This design was run with modified .lib files in place of the original ASAP7 PDK's. Gate delays, capacitances and power were changed (see the excerpt below), so these are not the results of the original ASAP7. The PDK's .lef, .gds and wire RC files are unchanged.

<file path="config.mk">
export PLATFORM = asap7
export DESIGN_NAME = pipe_stage_skid
export DESIGN_NICKNAME = d
export VERILOG_FILES = /design/src/rtl/pipe_stage_skid.sv
export SDC_FILE = /design/constraint.sdc
export NUM_CORES = 1
export LEC_CHECK = 0
export BC_NLDM_LIB_FILES = /design/modified/asap7sc7p5t_AO_RVT_FF_nldm_211120.lib /design/modified/asap7sc7p5t_INVBUF_RVT_FF_nldm_220122.lib /design/modified/asap7sc7p5t_OA_RVT_FF_nldm_211120.lib /design/modified/asap7sc7p5t_SIMPLE_RVT_FF_nldm_211120.lib /design/modified/asap7sc7p5t_SEQ_RVT_FF_nldm_220123.lib
export BUFFER_PORTS_ARGS = -buffer_cell BUFx2_ASAP7_75t_R
export CAP_MARGIN = 20
export CORE_MARGIN = 1
export CORE_UTILIZATION = 40
export CORNER = BC
export CTS_CLUSTER_DIAMETER = 40
export DETAILED_ROUTE_END_ITERATION = 6
export SETUP_SLACK_MARGIN = 15.0
export SYNTH_ARGS = -nofsm -noshare
export SYNTH_HDL_FRONTEND = slang
export SYNTH_SLANG_ARGS = --single-unit
</file>
<file path="constraint.sdc">
# times in ps, capacitances in fF
create_clock -name clk -period 230 [get_ports clk]
set_input_delay 11.5 -clock clk [delete_from_list [all_inputs] [get_ports clk]]
set_output_delay 11.5 -clock clk [all_outputs]
set_load 10 [all_outputs]
</file>
<file path="src/rtl/pipe_stage_skid.sv">
// Valid/ready pipeline stage with a one-entry skid buffer so in_ready can be registered.
// Control fields are zeroed whenever the stage empties or is flushed; payload optionally held.
module pipe_stage_skid #(
  parameter int unsigned DATA_W     = 32,
  parameter int unsigned CTRL_W     = 16,
  parameter int unsigned CNT_W      = 8,
  parameter bit          CLEAR_DATA = 1'b1
) (
  input  logic              clk,
  input  logic              rst,
  input  logic              flush,
  input  logic              in_valid,
  output logic              in_ready,
  input  logic [CTRL_W-1:0] in_ctrl,
  input  logic [DATA_W-1:0] in_data,
  output logic              out_valid,
  input  logic              out_ready,
  output logic [CTRL_W-1:0] out_ctrl,
  output logic [DATA_W-1:0] out_data,
  output logic [1:0]        occupancy,
  output logic [CNT_W-1:0]  stall_cnt
);

  typedef enum logic [1:0] {EMPTY = 2'd0, BUSY = 2'd1, FULL = 2'd2} state_t;

  typedef struct packed {
    logic [CTRL_W-1:0] ctrl;
    logic [DATA_W-1:0] data;
  } entry_t;

  state_t state, nstate;
  entry_t main_q, skid_q, in_e;
  logic   in_fire, out_fire;

  assign in_e     = '{ctrl: in_ctrl, data: in_data};
  assign in_fire  = in_valid & in_ready;
  assign out_fire = out_valid & out_ready;
  assign out_ctrl = main_q.ctrl;
  assign out_data = main_q.data;

  always_comb begin
    nstate = state;
    if (flush) nstate = EMPTY;
    else begin
      unique case (state)
        EMPTY: if (in_fire) nstate = BUSY;
        BUSY: begin
          if (in_fire && !out_fire)      nstate = FULL;
          else if (!in_fire && out_fire) nstate = EMPTY;
        end
        FULL:    if (out_fire) nstate = BUSY;
        default: nstate = EMPTY;
      endcase
    end
  end

  always_ff @(posedge clk or negedge rst) begin
    if (!rst) begin
      state     <= EMPTY;
      main_q    <= '0;
      skid_q    <= '0;
      in_ready  <= 1'b1;
      out_valid <= 1'b0;
      occupancy <= 2'd0;
      stall_cnt <= '0;
    end else begin
      state     <= nstate;
      // Handshake flags are registered copies of the next-state decode.
      in_ready  <= (nstate != FULL);
      out_valid <= (nstate != EMPTY);
      occupancy <= nstate;
      if (out_valid && !out_ready && stall_cnt != {CNT_W{1'b1}})
        stall_cnt <= stall_cnt + CNT_W'(1);
      if (flush) begin
        main_q.ctrl <= '0;
        skid_q.ctrl <= '0;
        if (CLEAR_DATA) begin
          main_q.data <= '0;
          skid_q.data <= '0;
        end
      end else begin
        unique case (state)
          EMPTY: if (in_fire) main_q <= in_e;
          BUSY: begin
            if (in_fire && !out_fire)     skid_q <= in_e;
            else if (in_fire && out_fire) main_q <= in_e;
            else if (out_fire) begin
              main_q.ctrl <= '0;
              if (CLEAR_DATA) main_q.data <= '0;
            end
          end
          FULL:    if (out_fire) main_q <= skid_q;
          default: ;
        endcase
      end
    end
  end

endmodule
</file>
<file path="asap7_excerpts/config.mk">
# Excerpt of asap7/config.mk
# A value set with ?= is a default, which the design's own settings replace.
export DONT_USE_CELLS          = *x1p*_ASAP7* *xp*_ASAP7*
export DONT_USE_CELLS          += SDF* ICG*
export IO_PLACER_H             ?= M4
export IO_PLACER_V             ?= M5
export PLACE_DENSITY ?= 0.60
export MIN_ROUTING_LAYER       ?= M2
export MIN_CLK_ROUTING_LAYER   ?= M4
export MAX_ROUTING_LAYER       ?= M7
</file>
<file path="asap7_excerpts/tech.lef">
# Excerpt of asap7/lef/asap7_tech_1x_201209.lef
LAYER M1
  TYPE ROUTING ;
  DIRECTION VERTICAL ;
  PITCH 0.036 ;
  WIDTH 0.018 ;
END M1
LAYER M2
  TYPE ROUTING ;
  DIRECTION HORIZONTAL ;
  WIDTH 0.018 ;
  PITCH 0.045 0.036 ;
END M2
LAYER M3
  TYPE ROUTING ;
  DIRECTION VERTICAL ;
  PITCH 0.036 ;
  WIDTH 0.018 ;
END M3
LAYER M4
  TYPE ROUTING ;
  DIRECTION HORIZONTAL ;
  PITCH 0.048 ;
  WIDTH 0.024 ;
END M4
LAYER M5
  TYPE ROUTING ;
  DIRECTION VERTICAL ;
  PITCH 0.048 ;
  WIDTH 0.024 ;
END M5
LAYER M6
  TYPE ROUTING ;
  DIRECTION HORIZONTAL ;
  PITCH 0.064 ;
  WIDTH 0.032 ;
END M6
LAYER M7
  TYPE ROUTING ;
  DIRECTION VERTICAL ;
  PITCH 0.064 ;
  WIDTH 0.032 ;
  TYPE ROUTING ;
  DIRECTION VERTICAL ;
END M7
# Excerpt of asap7/lef/asap7sc7p5t_28_R_1x_220121a.lef
SITE asap7sc7p5t
  CLASS CORE ;
  SIZE 0.054 BY 0.270 ;
END asap7sc7p5t
</file>
<file path="asap7_excerpts/setRC.tcl">
# Excerpt of asap7/setRC.tcl
# kohm/um and fF/um, for estimates until the routed wires are extracted.
set_layer_rc -layer M2 -resistance 4.62311E-02 -capacitance 1.84542E-01
set_layer_rc -layer M3 -resistance 3.63251E-02 -capacitance 1.53955E-01
set_layer_rc -layer M4 -resistance 2.03083E-02 -capacitance 1.89434E-01
set_layer_rc -layer M5 -resistance 1.93005E-02 -capacitance 1.71593E-01
set_layer_rc -layer M6 -resistance 1.18619E-02 -capacitance 1.76146E-01
set_layer_rc -layer M7 -resistance 1.25311E-02 -capacitance 1.47030E-01
set_wire_rc -signal -resistance 3.23151E-02 -capacitance 1.73323E-01
set_wire_rc -clock -resistance 5.13971E-02 -capacitance 1.44549E-01
</file>
<file path="asap7_excerpts/modified/cells.lib">
/* modified .lib (not the original values) */
/* An excerpt, not the whole library; the values are the modified ones that the flow read. Cells:
   for some kinds of gate, the type with the most instances after synthesis (run 1). It also covers
   part of the worst setup path after layout (run 1). Delay tables are given for some arcs of that
   path, cut to the rows and columns near its slews and loads. Of an arc's conditions, only those
   that set its delay on the path are kept. Further tables are examples, with their first few index
   points only. Units and nominal conditions, the same in each file, are given once. Other cells,
   attributes and tables are omitted. */
/* /design/modified/asap7sc7p5t_AO_RVT_FF_nldm_211120.lib (modified) */
library (asap7sc7p5t_AO_RVT_FF_nldm_211120) {
  delay_model : table_lookup;
  capacitive_load_unit (1,ff);
  leakage_power_unit : "1pW";
  time_unit : "1ps";
  voltage_unit : "1V";
  input_threshold_pct_fall : 50;
  input_threshold_pct_rise : 50;
  nom_voltage : 0.77;
  output_threshold_pct_fall : 50;
  output_threshold_pct_rise : 50;
  slew_lower_threshold_pct_fall : 10;
  slew_lower_threshold_pct_rise : 10;
  slew_upper_threshold_pct_fall : 90;
  slew_upper_threshold_pct_rise : 90;
  lu_table_template (delay_template_7x7_x1) {
    variable_1 : input_net_transition;
    variable_2 : total_output_net_capacitance;
  }
  cell (AOI21x1_ASAP7_75t_R) {
    area : 0.11664;
    leakage_power () {
      value : 67.8658;
    }
    pin (Y) {
      direction : output;
      function : "(!A1 * !B) + (!A2 * !B)";
      timing () {
        related_pin : "A1";
        timing_sense : negative_unate;
        timing_type : combinational;
        cell_rise (delay_template_7x7_x1) {
          index_1 ("5, 10, 20");
          index_2 ("0.36, 0.72, 1.44");
          values ( \
            "7.10209, 8.3352, 10.6847", \
            "8.22094, 9.59178, 11.982", \
            "9.7517, 11.3302, 14.1483" \
          );
        }
      }
    }
    pin (A1) {
      direction : input;
      capacitance : 1.06622;
    }
    pin (A2) {
      direction : input;
      capacitance : 0.937202;
    }
    pin (B) {
      direction : input;
      capacitance : 1.06779;
    }
  }
}
/* /design/modified/asap7sc7p5t_INVBUF_RVT_FF_nldm_220122.lib (modified) */
library (asap7sc7p5t_INVBUF_RVT_FF_nldm_211120) {
  lu_table_template (delay_template_7x7_x1) {
    variable_1 : input_net_transition;
    variable_2 : total_output_net_capacitance;
  }
  power_lut_template (power_template_7x7_x1) {
    variable_1 : input_transition_time;
    variable_2 : total_output_net_capacitance;
  }
  cell (BUFx2_ASAP7_75t_R) {
    area : 0.0729;
    leakage_power () {
      value : 80.0203;
    }
    pin (Y) {
      direction : output;
      function : "A";
      timing () {
        related_pin : "A";
        timing_sense : positive_unate;
        timing_type : combinational;
        cell_rise (delay_template_7x7_x1) {
          index_1 ("5, 10, 20");
          index_2 ("1.44, 2.88");
          values ( \
            "15.9129, 18.7808", \
            "17.825, 20.6856", \
            "21.2135, 24.0562" \
          );
        }
      }
      internal_power () {
        related_pin : "A";
        rise_power (power_template_7x7_x1) {
          index_1 ("5, 10, 20");
          index_2 ("1.44, 2.88, 5.76");
          values ( \
            "0.166727, 0.174336, 0.182411", \
            "0.161737, 0.168362, 0.17605", \
            "0.157499, 0.162128, 0.166246" \
          );
        }
      }
    }
    pin (A) {
      direction : input;
      capacitance : 0.507797;
    }
  }
  cell (INVx1_ASAP7_75t_R) {
    area : 0.04374;
    leakage_power () {
      value : 20.5482;
    }
    pin (Y) {
      direction : output;
      function : "!A";
    }
    pin (A) {
      direction : input;
      capacitance : 0.55381;
    }
  }
  cell (INVx2_ASAP7_75t_R) {
    area : 0.05832;
    pin (Y) {
      direction : output;
      function : "!A";
      timing () {
        related_pin : "A";
        timing_sense : negative_unate;
        timing_type : combinational;
        cell_fall (delay_template_7x7_x1) {
          index_1 ("20, 40, 80");
          index_2 ("2.88, 5.76");
          values ( \
            "6.99041, 10.0472", \
            "8.96574, 13.0472", \
            "11.3239, 16.7485" \
          );
        }
      }
    }
    pin (A) {
      direction : input;
      capacitance : 1.06956;
    }
  }
}
/* /design/modified/asap7sc7p5t_OA_RVT_FF_nldm_211120.lib (modified) */
library (asap7sc7p5t_OA_RVT_FF_nldm_211120) {
  lu_table_template (delay_template_7x7_x1) {
    variable_1 : input_net_transition;
    variable_2 : total_output_net_capacitance;
  }
  power_lut_template (power_template_7x7_x1) {
    variable_1 : input_transition_time;
    variable_2 : total_output_net_capacitance;
  }
  cell (OA211x2_ASAP7_75t_R) {
    area : 0.11664;
    leakage_power () {
      value : 106.574;
    }
    pin (Y) {
      direction : output;
      function : "(A1 * B * C) + (A2 * B * C)";
      timing () {
        related_pin : "B";
        timing_sense : positive_unate;
        timing_type : combinational;
        when : "(A1 * A2 * C)";
        cell_fall (delay_template_7x7_x1) {
          index_1 ("40, 80, 160");
          index_2 ("1.44, 2.88");
          values ( \
            "39.4768, 42.4951", \
            "51.6041, 54.8553", \
            "69.1962, 72.8177" \
          );
        }
      }
      internal_power () {
        related_pin : "C";
        when : "(!A1 * A2 * B)";
        rise_power (power_template_7x7_x1) {
          index_1 ("5, 10, 20");
          index_2 ("1.44, 2.88, 5.76");
          values ( \
            "0.239452, 0.245712, 0.255347", \
            "0.237232, 0.24328, 0.252997", \
            "0.234476, 0.239585, 0.242565" \
          );
        }
      }
    }
    pin (A1) {
      direction : input;
      capacitance : 0.427521;
    }
    pin (A2) {
      direction : input;
      capacitance : 0.450631;
    }
    pin (B) {
      direction : input;
      capacitance : 0.345243;
    }
    pin (C) {
      direction : input;
      capacitance : 0.353336;
    }
  }
  cell (OA21x2_ASAP7_75t_R) {
    area : 0.10206;
    pin (Y) {
      direction : output;
      function : "(A1 * B) + (A2 * B)";
      timing () {
        related_pin : "A2";
        timing_sense : positive_unate;
        timing_type : combinational;
        cell_fall (delay_template_7x7_x1) {
          index_1 ("5, 10, 20, 40");
          index_2 ("11.52, 23.04, 46.08");
          values ( \
            "32.5847, 47.0257, 75.4558", \
            "34.0113, 48.4715, 76.9156", \
            "37.1668, 51.6024, 80.0333", \
            "42.4738, 56.9147, 85.2996" \
          );
        }
      }
    }
    pin (A1) {
      direction : input;
      capacitance : 0.488502;
    }
    pin (A2) {
      direction : input;
      capacitance : 0.512307;
    }
    pin (B) {
      direction : input;
      capacitance : 0.502694;
    }
  }
  cell (OA31x2_ASAP7_75t_R) {
    area : 0.2187;
    pin (Y) {
      direction : output;
      function : "(A1 * B1) + (A2 * B1) + (A3 * B1)";
      timing () {
        related_pin : "A2";
        timing_sense : positive_unate;
        timing_type : combinational;
        cell_fall (delay_template_7x7_x1) {
          index_1 ("10, 20, 40");
          index_2 ("1.44, 2.88");
          values ( \
            "19.1212, 21.7942", \
            "21.3791, 24.0647", \
            "24.7303, 27.5173" \
          );
        }
      }
    }
    pin (A1) {
      direction : input;
      capacitance : 0.771719;
    }
    pin (A2) {
      direction : input;
      capacitance : 0.775121;
    }
    pin (A3) {
      direction : input;
      capacitance : 0.915365;
    }
    pin (B1) {
      direction : input;
      capacitance : 0.43937;
    }
  }
}
/* /design/modified/asap7sc7p5t_SIMPLE_RVT_FF_nldm_211120.lib (modified) */
library (asap7sc7p5t_SIMPLE_RVT_FF_nldm_250407) {
  lu_table_template (delay_template_7x7) {
    variable_1 : input_net_transition;
    variable_2 : total_output_net_capacitance;
  }
  cell (AND4x1_ASAP7_75t_R) {
    area : 0.10206;
    cell_leakage_power : 48.0707;
    leakage_power () {
      value : 48.0707;
    }
    pin (Y) {
      direction : output;
      function : "(A * B * C * D)";
      timing () {
        related_pin : "A";
        timing_sense : positive_unate;
        timing_type : combinational;
        cell_rise (delay_template_7x7) {
          index_1 ("5, 10");
          index_2 ("0.72, 1.44, 2.88");
          values ( \
            "18.844, 21.7004, 26.4954", \
            "19.99, 22.8451, 27.6281" \
          );
        }
      }
    }
    pin (A) {
      direction : input;
      capacitance : 0.5458;
    }
    pin (B) {
      direction : input;
      capacitance : 0.509503;
    }
    pin (C) {
      direction : input;
      capacitance : 0.508052;
    }
    pin (D) {
      direction : input;
      capacitance : 0.522946;
    }
  }
  cell (NAND2x1_ASAP7_75t_R) {
    area : 0.08748;
    cell_leakage_power : 70.8321;
    leakage_power () {
      value : 70.8321;
    }
    pin (Y) {
      direction : output;
      function : "(!A) + (!B)";
      timing () {
        related_pin : "A";
        timing_sense : negative_unate;
        timing_type : combinational;
        cell_rise (delay_template_7x7) {
          index_1 ("5, 10, 20");
          index_2 ("0.72, 1.44, 2.88");
          values ( \
            "8.99573, 11.3184, 15.8332", \
            "10.897, 13.2335, 17.7791", \
            "14.2614, 17.0414, 21.7662" \
          );
        }
      }
    }
    pin (A) {
      direction : input;
      capacitance : 0.820025;
    }
    pin (B) {
      direction : input;
      capacitance : 0.821218;
    }
  }
  cell (NOR2x1_ASAP7_75t_R) {
    area : 0.08748;
    cell_leakage_power : 30.7348;
    leakage_power () {
      value : 30.7348;
    }
    pin (Y) {
      direction : output;
      function : "(!A * !B)";
      timing () {
        related_pin : "A";
        timing_sense : negative_unate;
        timing_type : combinational;
        cell_rise (delay_template_7x7) {
          index_1 ("5, 10");
          index_2 ("0.72, 1.44");
          values ( \
            "5.90341, 7.54702", \
            "6.96379, 8.65986" \
          );
        }
      }
    }
    pin (A) {
      direction : input;
      capacitance : 0.827974;
    }
    pin (B) {
      direction : input;
      capacitance : 0.839184;
    }
  }
  cell (OR3x1_ASAP7_75t_R) {
    area : 0.08748;
    cell_leakage_power : 57.5173;
    leakage_power () {
      value : 57.5173;
    }
    pin (Y) {
      direction : output;
      function : "(A) + (B) + (C)";
      timing () {
        related_pin : "A";
        timing_sense : positive_unate;
        timing_type : combinational;
        cell_rise (delay_template_7x7) {
          index_1 ("5, 10, 20");
          index_2 ("0.72, 1.44, 2.88");
          values ( \
            "9.58611, 11.5835, 15.3272", \
            "10.9365, 12.9364, 16.6873", \
            "12.7811, 14.8097, 18.612" \
          );
        }
      }
    }
    pin (A) {
      direction : input;
      capacitance : 0.679843;
    }
    pin (B) {
      direction : input;
      capacitance : 0.637714;
    }
    pin (C) {
      direction : input;
      capacitance : 0.672119;
    }
  }
  cell (TIEHIx1_ASAP7_75t_R) {
    area : 0.04374;
    cell_leakage_power : 0.56215;
    leakage_power () {
      value : 0.56215;
    }
    pin (H) {
      direction : output;
      function : "1";
    }
  }
  cell (XNOR2x2_ASAP7_75t_R) {
    area : 0.16038;
    cell_leakage_power : 103.425;
    leakage_power () {
      value : 103.425;
    }
    pin (Y) {
      direction : output;
      function : "(A * B) + (!A * !B)";
      timing () {
        related_pin : "A";
        timing_sense : non_unate;
        timing_type : combinational;
        cell_rise (delay_template_7x7) {
          index_1 ("5, 10, 20");
          index_2 ("1.44, 2.88");
          values ( \
            "22.3941, 24.8429", \
            "23.642, 26.0966", \
            "25.8259, 28.2774" \
          );
        }
      }
    }
    pin (A) {
      direction : input;
      capacitance : 0.876614;
    }
    pin (B) {
      direction : input;
      capacitance : 0.821615;
    }
  }
}
/* /design/modified/asap7sc7p5t_SEQ_RVT_FF_nldm_220123.lib (modified) */
library (asap7sc7p5t_SEQ_RVT_FF_nldm_220123) {
  lu_table_template (delay_template_7x7) {
    variable_1 : input_net_transition;
    variable_2 : total_output_net_capacitance;
  }
  power_lut_template (passive_power_template_7x1) {
    variable_1 : input_transition_time;
  }
  cell (DFFASRHQNx1_ASAP7_75t_R) {
    area : 0.37908;
    leakage_power () {
      value : 120.123;
    }
    pin (QN) {
      direction : output;
      function : "IQN";
      timing () {
        related_pin : "CLK";
        timing_sense : non_unate;
        timing_type : rising_edge;
        cell_rise (delay_template_7x7) {
          index_1 ("20, 40");
          index_2 ("5.76, 11.52");
          values ( \
            "47.5739, 60.604", \
            "50.6767, 63.7015" \
          );
        }
      }
    }
    pin (CLK) {
      direction : input;
      capacitance : 0.407553;
      internal_power () {
        when : "(!D * !RESETN * !SETN * !QN)";
        rise_power (passive_power_template_7x1) {
          index_1 ("5, 10");
          values ( \
            "0.284325, 0.280211" \
          );
        }
      }
    }
    pin (D) {
      direction : input;
      capacitance : 0.504977;
    }
    pin (RESETN) {
      direction : input;
      capacitance : 0.650356;
    }
    pin (SETN) {
      direction : input;
      capacitance : 0.943213;
    }
    ff (IQN,IQNN) {
      clear : "!SETN";
      clocked_on : "CLK";
      next_state : "!D";
      preset : "!RESETN";
    }
  }
}
</file>
The following results are with the modified .lib, not the original.
# Cells and area after synthesis (run 1), for the excerpt's cell types
# synth_cells_by_type
lib_cell,count,total_area_um2
DFFASRHQNx1,108,40.941
INVx1,108,4.724
OA211x2,96,11.197
BUFx2,73,5.322
OR3x1,54,4.724
NOR2x1,50,4.374
OA31x2,48,10.498
OA21x2,5,0.510
AOI21x1,4,0.467
NAND2x1,4,0.350
AND4x1,3,0.306
INVx2,3,0.175
XNOR2x2,2,0.321
TIEHIx1,1,0.044
other types (17),110,11.489
all cells,669,95.441

# Slew, load and delay along the final worst setup path (run 1)
# Extracted parasitics: loads include the wires, and delays are computed at the effective capacitance, not at the whole load.
# layout_path_start
kind,reg2reg
launch_clk_at_ps,60.0
# layout_arcs
lib_cell,pins,edge_in_out,wire_delay_in_ps,input_slew_ps,fanout,output_load_fF,arc_delay_ps
DFFASRHQNx1,CLK to QN,rise to rise,0.0,24.8,7,6.54,49.7
INVx2,A to Y,rise to fall,0.9,39.3,5,4.29,10.7
OA21x2,A2 to Y,fall to fall,0.3,14.6,48,29.62,54.7
OA211x2,B to Y,fall to fall,7.9,91.9,1,0.87,52.9
OA31x2,A2 to Y,fall to fall,0.1,12.6,1,0.55,18.0
# layout_path_end
t_arrival_ps,255.2
required_time_ps,287.3
path_slack_ps,32.1

The following results are with the modified .lib, not the original.
==> key figures, run 1 <==
Run status
  – Status: completed

Clock tree
  – Worst-Skew Late Latency: 60 ps
  – Root Driver: BUFx4
  – # H-tree levels: 3
  – Max clock buf depth: 2
  – Clk sinks: 108
  – CTS tree: done
  – Post-cts resize count: 0
  – Hold-fix buffers, CTS: 54
  – Inserted Clock Buffers: 9
  – CTS clk-pin slew, worst paths: 27 ps
  – Post-CTS setup buffer count: 0

Floorplan
  – Die Wd: 17.4 um
  – Num rows: 56
  – IO Pins: 113
  – Area of the die: 304 sq um
  – Starting Density: 41.0%
  – Core Area: 233 sq um
  – Die Y: 17.4 um

Final layout
  – Area delta synth->final: 15.6%
  – Area occupied by multi-input gates: 40.1 sq um
  – Fraction of layout cells with a size suffix above 1: 42.0%
  – Register area: 40.9 sq um
  – Nets: 914
  – N_diodes: 0
  – Layout fillers: 1239
  – Final core occ: 47.4%

Synth
  – Largest family of logic cells by synthesized area: compound AO/OA/AOI/OAI gates
  – Synth async-reset ratio: 100%
  – Simple-gate portion of the synthesized area: 16.9%
  – Synth area leaders: DFFASRHQNx1 43%, OA211x2 12%, OA31x2 11%
  – Synth top cells by count: 108 x DFFASRHQNx1, 108 x INVx1, 96 x OA211x2
  – Post-Syn Instances: 669
  – Netlist cell types: 31
  – Flops & latches, synth: 108
  – Share of the synthesized area in the top cell type: 42.9%
  – Top FF cell, synth: DFFASRHQNx1
  – Dominant cell type by area after synthesis: DFFASRHQNx1
  – Post-Syn Area: 95.4 sq um
  – Mean area per synthesized cell: 0.143 sq um
  – Fraction of the mapped netlist area in compound gates: 24.6%
  – Sequential share of the synthesized area: 42.9%
  – YS warnings: 1
  – Post-synthesis adder-cell area fraction: 0%
  – XOR/XNOR share of the synthesized area: 0.519%

Detailed routing
  – Wire length on M2: 772 um
  – DR WL/cell: 2.18 um
  – Avg Vias per Cell: 7.02
  – Final ANT Viol Nets: 0
  – M3 wire len: 1.07 mm
  – Via count: 6869
  – DR pass1 iterations: 4
  – Number of remaining DRC errors: 0
  – 1st-iter DRT viols: 248
  – Total Wirelength: 2.13 mm
  – M4 routed wirelength: 214 um

Critical path
  – CP Cell Sequence: INVx2, OA21x2, OA211x2, OA31x2
  – Worst setup SP type: flip-flop
  – Critical Path Max Stage Delay: 55 ps
  – Crit end category: flip-flop
  – Family with the most delay on the worst path: compound AO/OA/AOI/OAI gates
  – Kind of critical path: flip-flop to flip-flop
  – Critical Path RT: 287 ps
  – Cell at the slowest stage of the critical path: OA21x2
  – Critical path buffers and inverters: 1
  – Worst EP arrival: 255 ps
  – Crit Path Max Fanout: 48

Pwr
  – Clk pwr share: 18.4%
  – Max VDD drop: 3970 uV
  – Cell-internal power: 0.000998 W
  – Switching Share: 45.7%
  – Combinational Power Share: 47.2%
  – Psw: 0.000840 W
  – Pwr Density: 16700 nW/um^2
  – Leak: 40.9 nW
  – Sequential fraction of design power: 34.4%

Timing
  – Tcrit/Tclk final: 86.0%
  – Fin Setup TNS: 0 ps
  – Slew of the pin with the lowest slew margin: 108 ps
  – Setup violators final: 0
  – Unrepaired setup endpoints after global routing: false
  – Fmax achieved: 5050 MHz
  – Slew HR: 66.2%
  – Min cycle time layout: 198 ps
  – Final Max Slew Viols: 0
  – Clk_skew: 3.67 ps
  – Final Hold Fails: 0

GRT
  – GRT overflow: 0
  – First-pass GRT wire length: 3.33 mm
  – Vias in the first global route: 6501
  – Overall Global Routing Usage: 8.61%
  – Largest net degree at the start of global routing: 50

Placed design
  – Gp weighted congestion: 0.531
  – # port buffers: 112
  – Detail Placement HPWL: 1.34 mm

Flow run
  – Maxcap violations: 0

Worst hold path
  – Hold WC Path Type: input port to flip-flop
-- metal layers --
layer	up-vias	track usage [%]	part of all wire (%)
M4	80	2.06	10
M2	3830	19.1	36
M3	420	18.2	50
M6	0	0	0
M5	0	2.57	3.6
M1	2539	-	-
M7	-	0	0
-- power groups by stage --
stage / Sequential (W) / Combinational [W] / Clock [W]
final: 0.000632 / 0.000868 / 0.000338
after global routing: 0.000639 / 0.000902 / 0.000364
after CTS: 0.000632 / 0.000873 / 0.000347
after detailed placement: 0.000646 / 0.000856 / 0
after global placement: 0.000647 / 0.000852 / 0
after floorplan: 0.000620 / 0.000760 / 0
-- cell families (layout without fill, tap and decap cells) --
group,count (synthesis),in the layout
and+or+nand+nor,172,172
buffers and inverters,226,316
xor gates and xnor gates,3,3
DFF,108,108
other,1,108
AOI/OAI and AO/OA,159,159
-- worst min-delay path, stage by stage --
cell and delay, ps:
BUFx2 12, BUFx2 15, OR3x1 9, OA211x2 17
-- placed cells by master (no fill, tap or decap), drive strengths merged --
master	instances
BUF	200
DFFASRHQN	108
OA21	5
AND3	3
NOR3	3
TIEHI	108
XOR2	1
AOI21	4
OA31	48
OR4	50
OA211	96
OAI21	1
AND2	2
INV	116
OR5	2
AOI22	2
NAND2	4
NOR2	50
AO21	2
AOI221	1
OR3	55
XNOR2	2
AND4	3
-- layout make-up --
cell class	count	area share, %
clock inverters	5	0.357
tie cells	108	4.28
clock buffers	11	1.26
repair buffers	189	13.2
well taps	112	2.96
flip-flops and latches	108	37.1
inverters	111	4.44
multi-input cells	334	36.4
-- flip-flops by register name, summed over array words and instances (netlist names) --
| signal | flops |
|---|---|
| out_valid | 1 |
| out_data | 32 |
| out_ctrl | 16 |
| skid_q | 48 |
| state | 2 |
| stall_cnt | 8 |
| in_ready | 1 |
-- path summary, 6_finish.rpt --
kind,from,to,slack (ps),depth (start not counted)
hold / removal,in_data[30],skid_q[30],4,4
max in group asynchronous,rst,in_ready,169,4
setup / recovery,state[0],out_data[24],32,4
min in group asynchronous,rst,skid_q[0],12,4
setup reg to reg,state[0],out_data[24],32,4
hold reg to reg,stall_cnt[7],stall_cnt[7],33,1
-- stage by stage --
stage / cell area [sq um] / hold WS [ps] / cells / worst slack, ps / total power [W]
after CTS: 110 / 1.12 / 978 / 35.3 / 0.00185
final: 110 / 4.04 / 978 / 32.1 / 0.00184
after global routing: 110 / 0.532 / 978 / 27.1 / 0.00191
after detailed placement: 105 / 32.4 / 908 / 38.9 / 0.00150
after global placement: 105 / 31.8 / 908 / 40.7 / 0.00150
after floorplan: 100 / -8.88 / 776 / 34.7 / 0.00138
Power figures use the tool's default switching activity.
==> run 2, diff against run 1 <==
--- a/config.mk
+++ b/config.mk
@@ -13,6 +13,7 @@
 export CORNER = BC
 export CTS_CLUSTER_DIAMETER = 40
 export DETAILED_ROUTE_END_ITERATION = 6
+export HOLD_SLACK_MARGIN = 15.0
 export SETUP_SLACK_MARGIN = 15.0
 export SYNTH_ARGS = -nofsm -noshare
 export SYNTH_HDL_FRONTEND = slang
==> constraint.sdc (replaced) <==
# times in ps, capacitances in fF
create_clock -name clk -period 240 [get_ports clk]
set_input_delay 12 -clock clk [delete_from_list [all_inputs] [get_ports clk]]
set_output_delay 12 -clock clk [all_outputs]
set_load 10 [all_outputs]
The following results are with the modified .lib, not the original.
==> run 2 against run 1 <==
Combinational power shrank 2%. Die area unchanged. Total power decreased by 1.1%. Critical path depth up 1. Final cell count rose by 5.4%. Sequential power is 4.1% lower. Clock-buffer cell count grew 4. Sequential cell count stayed put. Wire length increased by 1.5%. Largest cell class unchanged. Non-clock buffer count up 53. Design area rose by 3.9%. First-iteration DRC count down 18%.
==> key figures, run 2 (synthesized netlist as in run 1, its figures left out) <==
Clock tree
  – Max clock buf depth: 2
  – CTS tree: done
  – # H-tree levels: 3
  – Clk sinks: 108
  – Post-cts resize count: 0
  – Worst-Skew Late Latency: 60 ps
  – Root Driver: BUFx4
  – CTS clk-pin slew, worst paths: 26 ps
  – Inserted Clock Buffers: 9

Detailed routing
  – Via count: 7059
  – Final ANT Viol Nets: 0
  – DR WL/cell: 2.09 um
  – Avg Vias per Cell: 6.85
  – Total Wirelength: 2.16 mm
  – Number of remaining DRC errors: 0
  – 1st-iter DRT viols: 204
  – DR pass1 iterations: 4

Critical path
  – Crit Path Max Fanout: 29
  – Cell at the slowest stage of the critical path: DFFASRHQNx1
  – Crit Reg-Reg Startpoint: state[1]
  – Critical path buffers and inverters: 1
  – CP Launch Point: state[1]
  – Family with the most delay on the worst path: flip-flops
  – Critical Path Max Stage Delay: 51 ps
  – Worst setup SP type: flip-flop
  – Kind of critical path: flip-flop to flip-flop
  – Critical Path RT: 290 ps
  – Worst EP arrival: 252 ps
  – CP Cell Sequence: XOR2x1, AND3x2, BUFx3, OR4x1, OA31x2
  – Crit end category: flip-flop

Timing
  – Clk_skew: 3.97 ps
  – Final Hold Fails: 0
  – Min cycle time layout: 202 ps
  – Fin Setup TNS: 0 ps
  – Fmax achieved: 4950 MHz
  – Final Max Slew Viols: 0
  – Slew of the pin with the lowest slew margin: 109 ps
  – Tcrit/Tclk final: 84.2%
  – Setup violators final: 0
  – Slew HR: 65.8%
  – Unrepaired setup endpoints after global routing: false

Final layout
  – Non-Filler Instances: 1031
  – Commonest non-fill, non-tap cells in the layout: 223 x BUFx2, 108 x INVx1, 108 x DFFASRHQNx1, 108 x TIEHIx1, 96 x OA211x2
  – Fraction of layout cells with a size suffix above 1: 45.4%
  – Area delta synth->final: 20.0%
  – Nets: 967
  – Commonest non-fill, non-tap cell in the layout: BUFx2
  – Top reg by flops: skid_q
  – N_diodes: 0
  – Layout fillers: 1267
  – Max reg flops: 48

Floorplan
  – Die Wd: 17.4 um
  – IO Pins: 113
  – Core Area: 233 sq um
  – Area of the die: 304 sq um
  – Num rows: 56
  – Starting Density: 41.0%
  – Die Y: 17.4 um

GRT
  – Largest net degree at the start of global routing: 50
  – Overall Global Routing Usage: 8.62%
  – Vias in the first global route: 6846
  – GRT overflow: 0
  – First-pass GRT wire length: 3.37 mm

Pwr
  – Pwr Density: 15900 nW/um^2
  – Leak: 43.5 nW
  – Max VDD drop: 4680 uV

Flow run
  – Maxcap violations: 0

Run status
  – Status: completed

Placed design
  – Inst Count DP: 907
  – Detail Placement HPWL: 1.34 mm
  – Gp weighted congestion: 0.537
  – # port buffers: 112

Worst hold path
  – Hold wc startpoint: in_ctrl[2]
  – Hold WC Path Type: input port to flip-flop
==> run 2: where the power goes <==
group,internal [W],switching (W)
sequential,0.000540,0.0000667
clock,0.000163,0.000197
combinational,0.000309,0.000541
total,0.00101,0.000805
==> run 2: layout make-up <==
class	count	area, sq um	share of cell area (%)
inverter	111	4.90	4.28
timing repair buffer	242	18.5	16.1
sequential	108	40.9	35.7
tie	108	4.72	4.12
multi-input combinational	334	40.1	35.0
tap	112	3.27	2.85
clock buffer	15	2.04	1.78
clock inverter	1	0.0875	0.0764
==> run 2: metrics by stage <==
stage | worst slack, ps | area (sq um) | hold WS [ps] | utilization, % | power [W]
floorplan | 44.7 | 100 | -8.38 | - | 0.00132
global placement | 45.0 | 105 | 31.3 | 44.9 | 0.00144
detailed placement | 44.6 | 105 | 32.0 | 44.9 | 0.00144
CTS | 41.2 | 115 | 16.7 | 49.2 | 0.00183
global route | 32.1 | 115 | 17.0 | 49.2 | 0.00188
finish | 37.8 | 115 | 18.9 | 49.2 | 0.00182
==> run 2: worst paths after layout <==
check | endpoint | slack [ps] | depth (start not counted)
worst max register to register | out_ctrl[11] | 38 | 5
worst min-delay path | skid_q[34] | 19 | 5
max in group asynchronous | in_ready | 162 | 5
worst max-delay path | out_ctrl[11] | 38 | 5
min in group asynchronous | skid_q[0] | 26 | 5
worst min register to register | stall_cnt[7] | 32 | 1
==> run 2: metal layers <==
| metal | global-route usage, % | wire [um] | part of all wire (%) | up-vias |
|---|---|---|---|---|
| M1 | - | - | - | 2644 |
| M2 | 18.8 | 785 | 36 | 3909 |
| M3 | 18.7 | 1110 | 51 | 435 |
| M4 | 1.73 | 192 | 8.9 | 71 |
| M5 | 2.51 | 71 | 3.3 | 0 |
| M6 | 0 | 0 | 0 | 0 |
| M7 | 0 | 0 | 0 | - |
==> run 2: timing repair <==
| action | in CTS | in global routing |
|---|---|---|
| setup buffers | 0 | 0 |
| hold buffers | 108 | 0 |
| hold endpoints to repair | 129 | 0 |
==> run 2: worst reg2reg max path, stage delays in order (launching register included) <==
cell and delay [ps]:
DFFASRHQNx1 51, XOR2x1 22, AND3x2 26, BUFx3 45, OR4x1 26, OA31x2 22
==> run 3, diff against run 2 <==
==> constraint.sdc (replaced) <==
# times in ps, capacitances in fF
create_clock -name clk -period 193 [get_ports clk]
set_input_delay 9.65 -clock clk [delete_from_list [all_inputs] [get_ports clk]]
set_output_delay 9.65 -clock clk [all_outputs]
set_load 10 [all_outputs]
The following results are with the modified .lib, not the original.
==> run 3 against run 2 <==
Global-route usage rose by 0.12 points. Critical path type unchanged. Via count rose by 3.5%. Largest cell class unchanged. Critical endpoint is now skid_q[25]. Non-clock buffer count increased by 37. First-iteration DRC count fell by 14%. Worst setup slack got worse by 31 ps. Utilization is 2.4 points higher. Final cell count rose by 3.6%.
==> key figures, run 3 (synthesized netlist as in run 1, its figures left out) <==
Run status
  – Status: completed

Detailed routing
  – DR pass1 iterations: 4
  – Top routing layer in use: M5
  – DR WL/cell: 2.09 um
  – Wire length on M2: 785 um
  – Avg Vias per Cell: 6.84
  – Total Wirelength: 2.23 mm
  – Via count: 7307
  – Final ANT Viol Nets: 0
  – M3 wire len: 1.16 mm
  – Number of remaining DRC errors: 0
  – 1st-iter DRT viols: 175
  – M4 routed wirelength: 202 um

Clock tree
  – Clk sinks: 108
  – Inserted Clock Buffers: 9
  – Root Driver: BUFx4
  – Max clock buf depth: 2
  – CTS tree: done
  – CTS clk-pin slew, worst paths: 26 ps
  – # H-tree levels: 3
  – Worst-Skew Late Latency: 60 ps

Final layout
  – Commonest non-fill, non-tap cell in the layout: BUFx2
  – N_diodes: 0
  – Area delta synth->final: 26.0%
  – Max reg flops: 48
  – Layout fillers: 1251
  – Top reg by flops: skid_q
  – Fraction of layout cells with a size suffix above 1: 47.9%
  – Nets: 1004
  – Commonest non-fill, non-tap cells in the layout: 235 x BUFx2, 108 x DFFASRHQNx1, 108 x TIEHIx1, 107 x INVx1, 96 x OA211x2

Timing
  – Unrepaired setup endpoints after global routing: true
  – Tcrit/Tclk final: 96.5%
  – Setup violators final: 0
  – Final worst setup slack: 6.81 ps
  – Fin Setup TNS: 0 ps
  – Min cycle time layout: 186 ps
  – Clk_skew: 3.44 ps
  – Final Hold Fails: 0
  – WHS: 15.2 ps
  – Final Max Slew Viols: 0
  – Slew of the pin with the lowest slew margin: 173 ps
  – Fmax achieved: 5370 MHz
  – Slew HR: 46.0%

Floorplan
  – Num rows: 56
  – Die Wd: 17.4 um
  – IO Pins: 113
  – Starting Density: 41.0%
  – Area of the die: 304 sq um
  – Core Area: 233 sq um
  – Die Y: 17.4 um

Placed design
  – Detail Placement HPWL: 1.37 mm
  – Post-place setup slack: 9.92 ps
  – Gp weighted congestion: 0.530
  – # port buffers: 112

Pwr
  – Pwr Density: 19500 nW/um^2
  – Overall Power: 0.00235 W
  – Leak: 49.6 nW
  – Max VDD drop: 5980 uV

Critical path
  – Critical Path RT: 243 ps
  – Worst EP arrival: 236 ps
  – Worst setup SP type: flip-flop
  – Kind of critical path: flip-flop to flip-flop
  – Crit end category: flip-flop
  – Crit Path Max Fanout: 32

GRT
  – Largest net degree at the start of global routing: 64
  – Vias in the first global route: 6925
  – Overall Global Routing Usage: 8.75%
  – GRT overflow: 0
  – First-pass GRT wire length: 3.44 mm

Worst hold path
  – Hold WC Path Type: input port to async pin

Flow run
  – Maxcap violations: 0
## run 3: changes by cell type in the layout (fill, tap and decap cells not counted), sizes merged
cell	change
INV	+2
BUF	+35
## run 3: timing repair
action                                 4_1_cts  5_1_grt
pin swaps                                    1        7
setup buffers                                5        4
hold buffers                               118        5
gates cloned                                 1        4
gates resized for setup                     16       22
setup endpoints to repair                   92       49
endpoints found under the hold margin      215        5
## run 3: cell type report
class / instances / area [sq um] / share of cell area (%)
Sequential cell: 108 / 40.9 / 34.1
Multi-Input combinational cell: 334 / 40.4 / 33.6
Timing Repair Buffer: 279 / 23.5 / 19.6
Inverter: 111 / 4.97 / 4.14
Tie cell: 108 / 4.72 / 3.93
Tap cell: 112 / 3.27 / 2.72
Clock buffer: 13 / 2.14 / 1.78
Clock inverter: 3 / 0.219 / 0.182
## run 3: per-layer routing
metal	track usage (%)	vias to the layer above
M7	0	-
M2	19.0	4073
M4	1.68	76
M5	2.59	0
M1	-	2717
M6	0	0
M3	19.1	441
## run 3: through the flow
stage	std cells	utilization (%)	instance area, sq um
finish	1068	51.7	120
global route	1068	51.7	120
CTS	1055	50.7	118
detailed placement	915	45.4	106
global placement	915	45.4	106
floorplan	776	-	101
## run 3: where the power goes
| part | leakage [nW] | total (W) | internal (W) | switching [W] |
|---|---|---|---|---|
| logic | 40.3 | 0.00111 | 0.000424 | 0.000691 |
| clock network | 1.84 | 0.000481 | 0.000227 | 0.000254 |
| registers | 7.47 | 0.000752 | 0.000671 | 0.0000809 |
| total | 49.6 | 0.00235 | 0.00132 | 0.00103 |
## run 3: worst paths after layout
path / cells past startpoint / from / slack [ps] / endpoint
worst max register to register: 6 / state[1] / 7 / skid_q[25]
max in group asynchronous: 6 / rst / 83 / in_ready
worst min-delay path: 5 / rst / 15 / skid_q[41]
worst max-delay path: 6 / state[1] / 7 / skid_q[25]
min in group clk: 5 / in_data[27] / 18 / skid_q[27]
worst min register to register: 1 / stall_cnt[7] / 32 / stall_cnt[7]
## run 3: critical path, stage by stage (launching register included)
cell and delay (ps):
DFFASRHQNx1 48, BUFx6f 22, INVx4 4, OR3x2 32, NOR2x1 16, BUFx12f 25
OA211x2 24
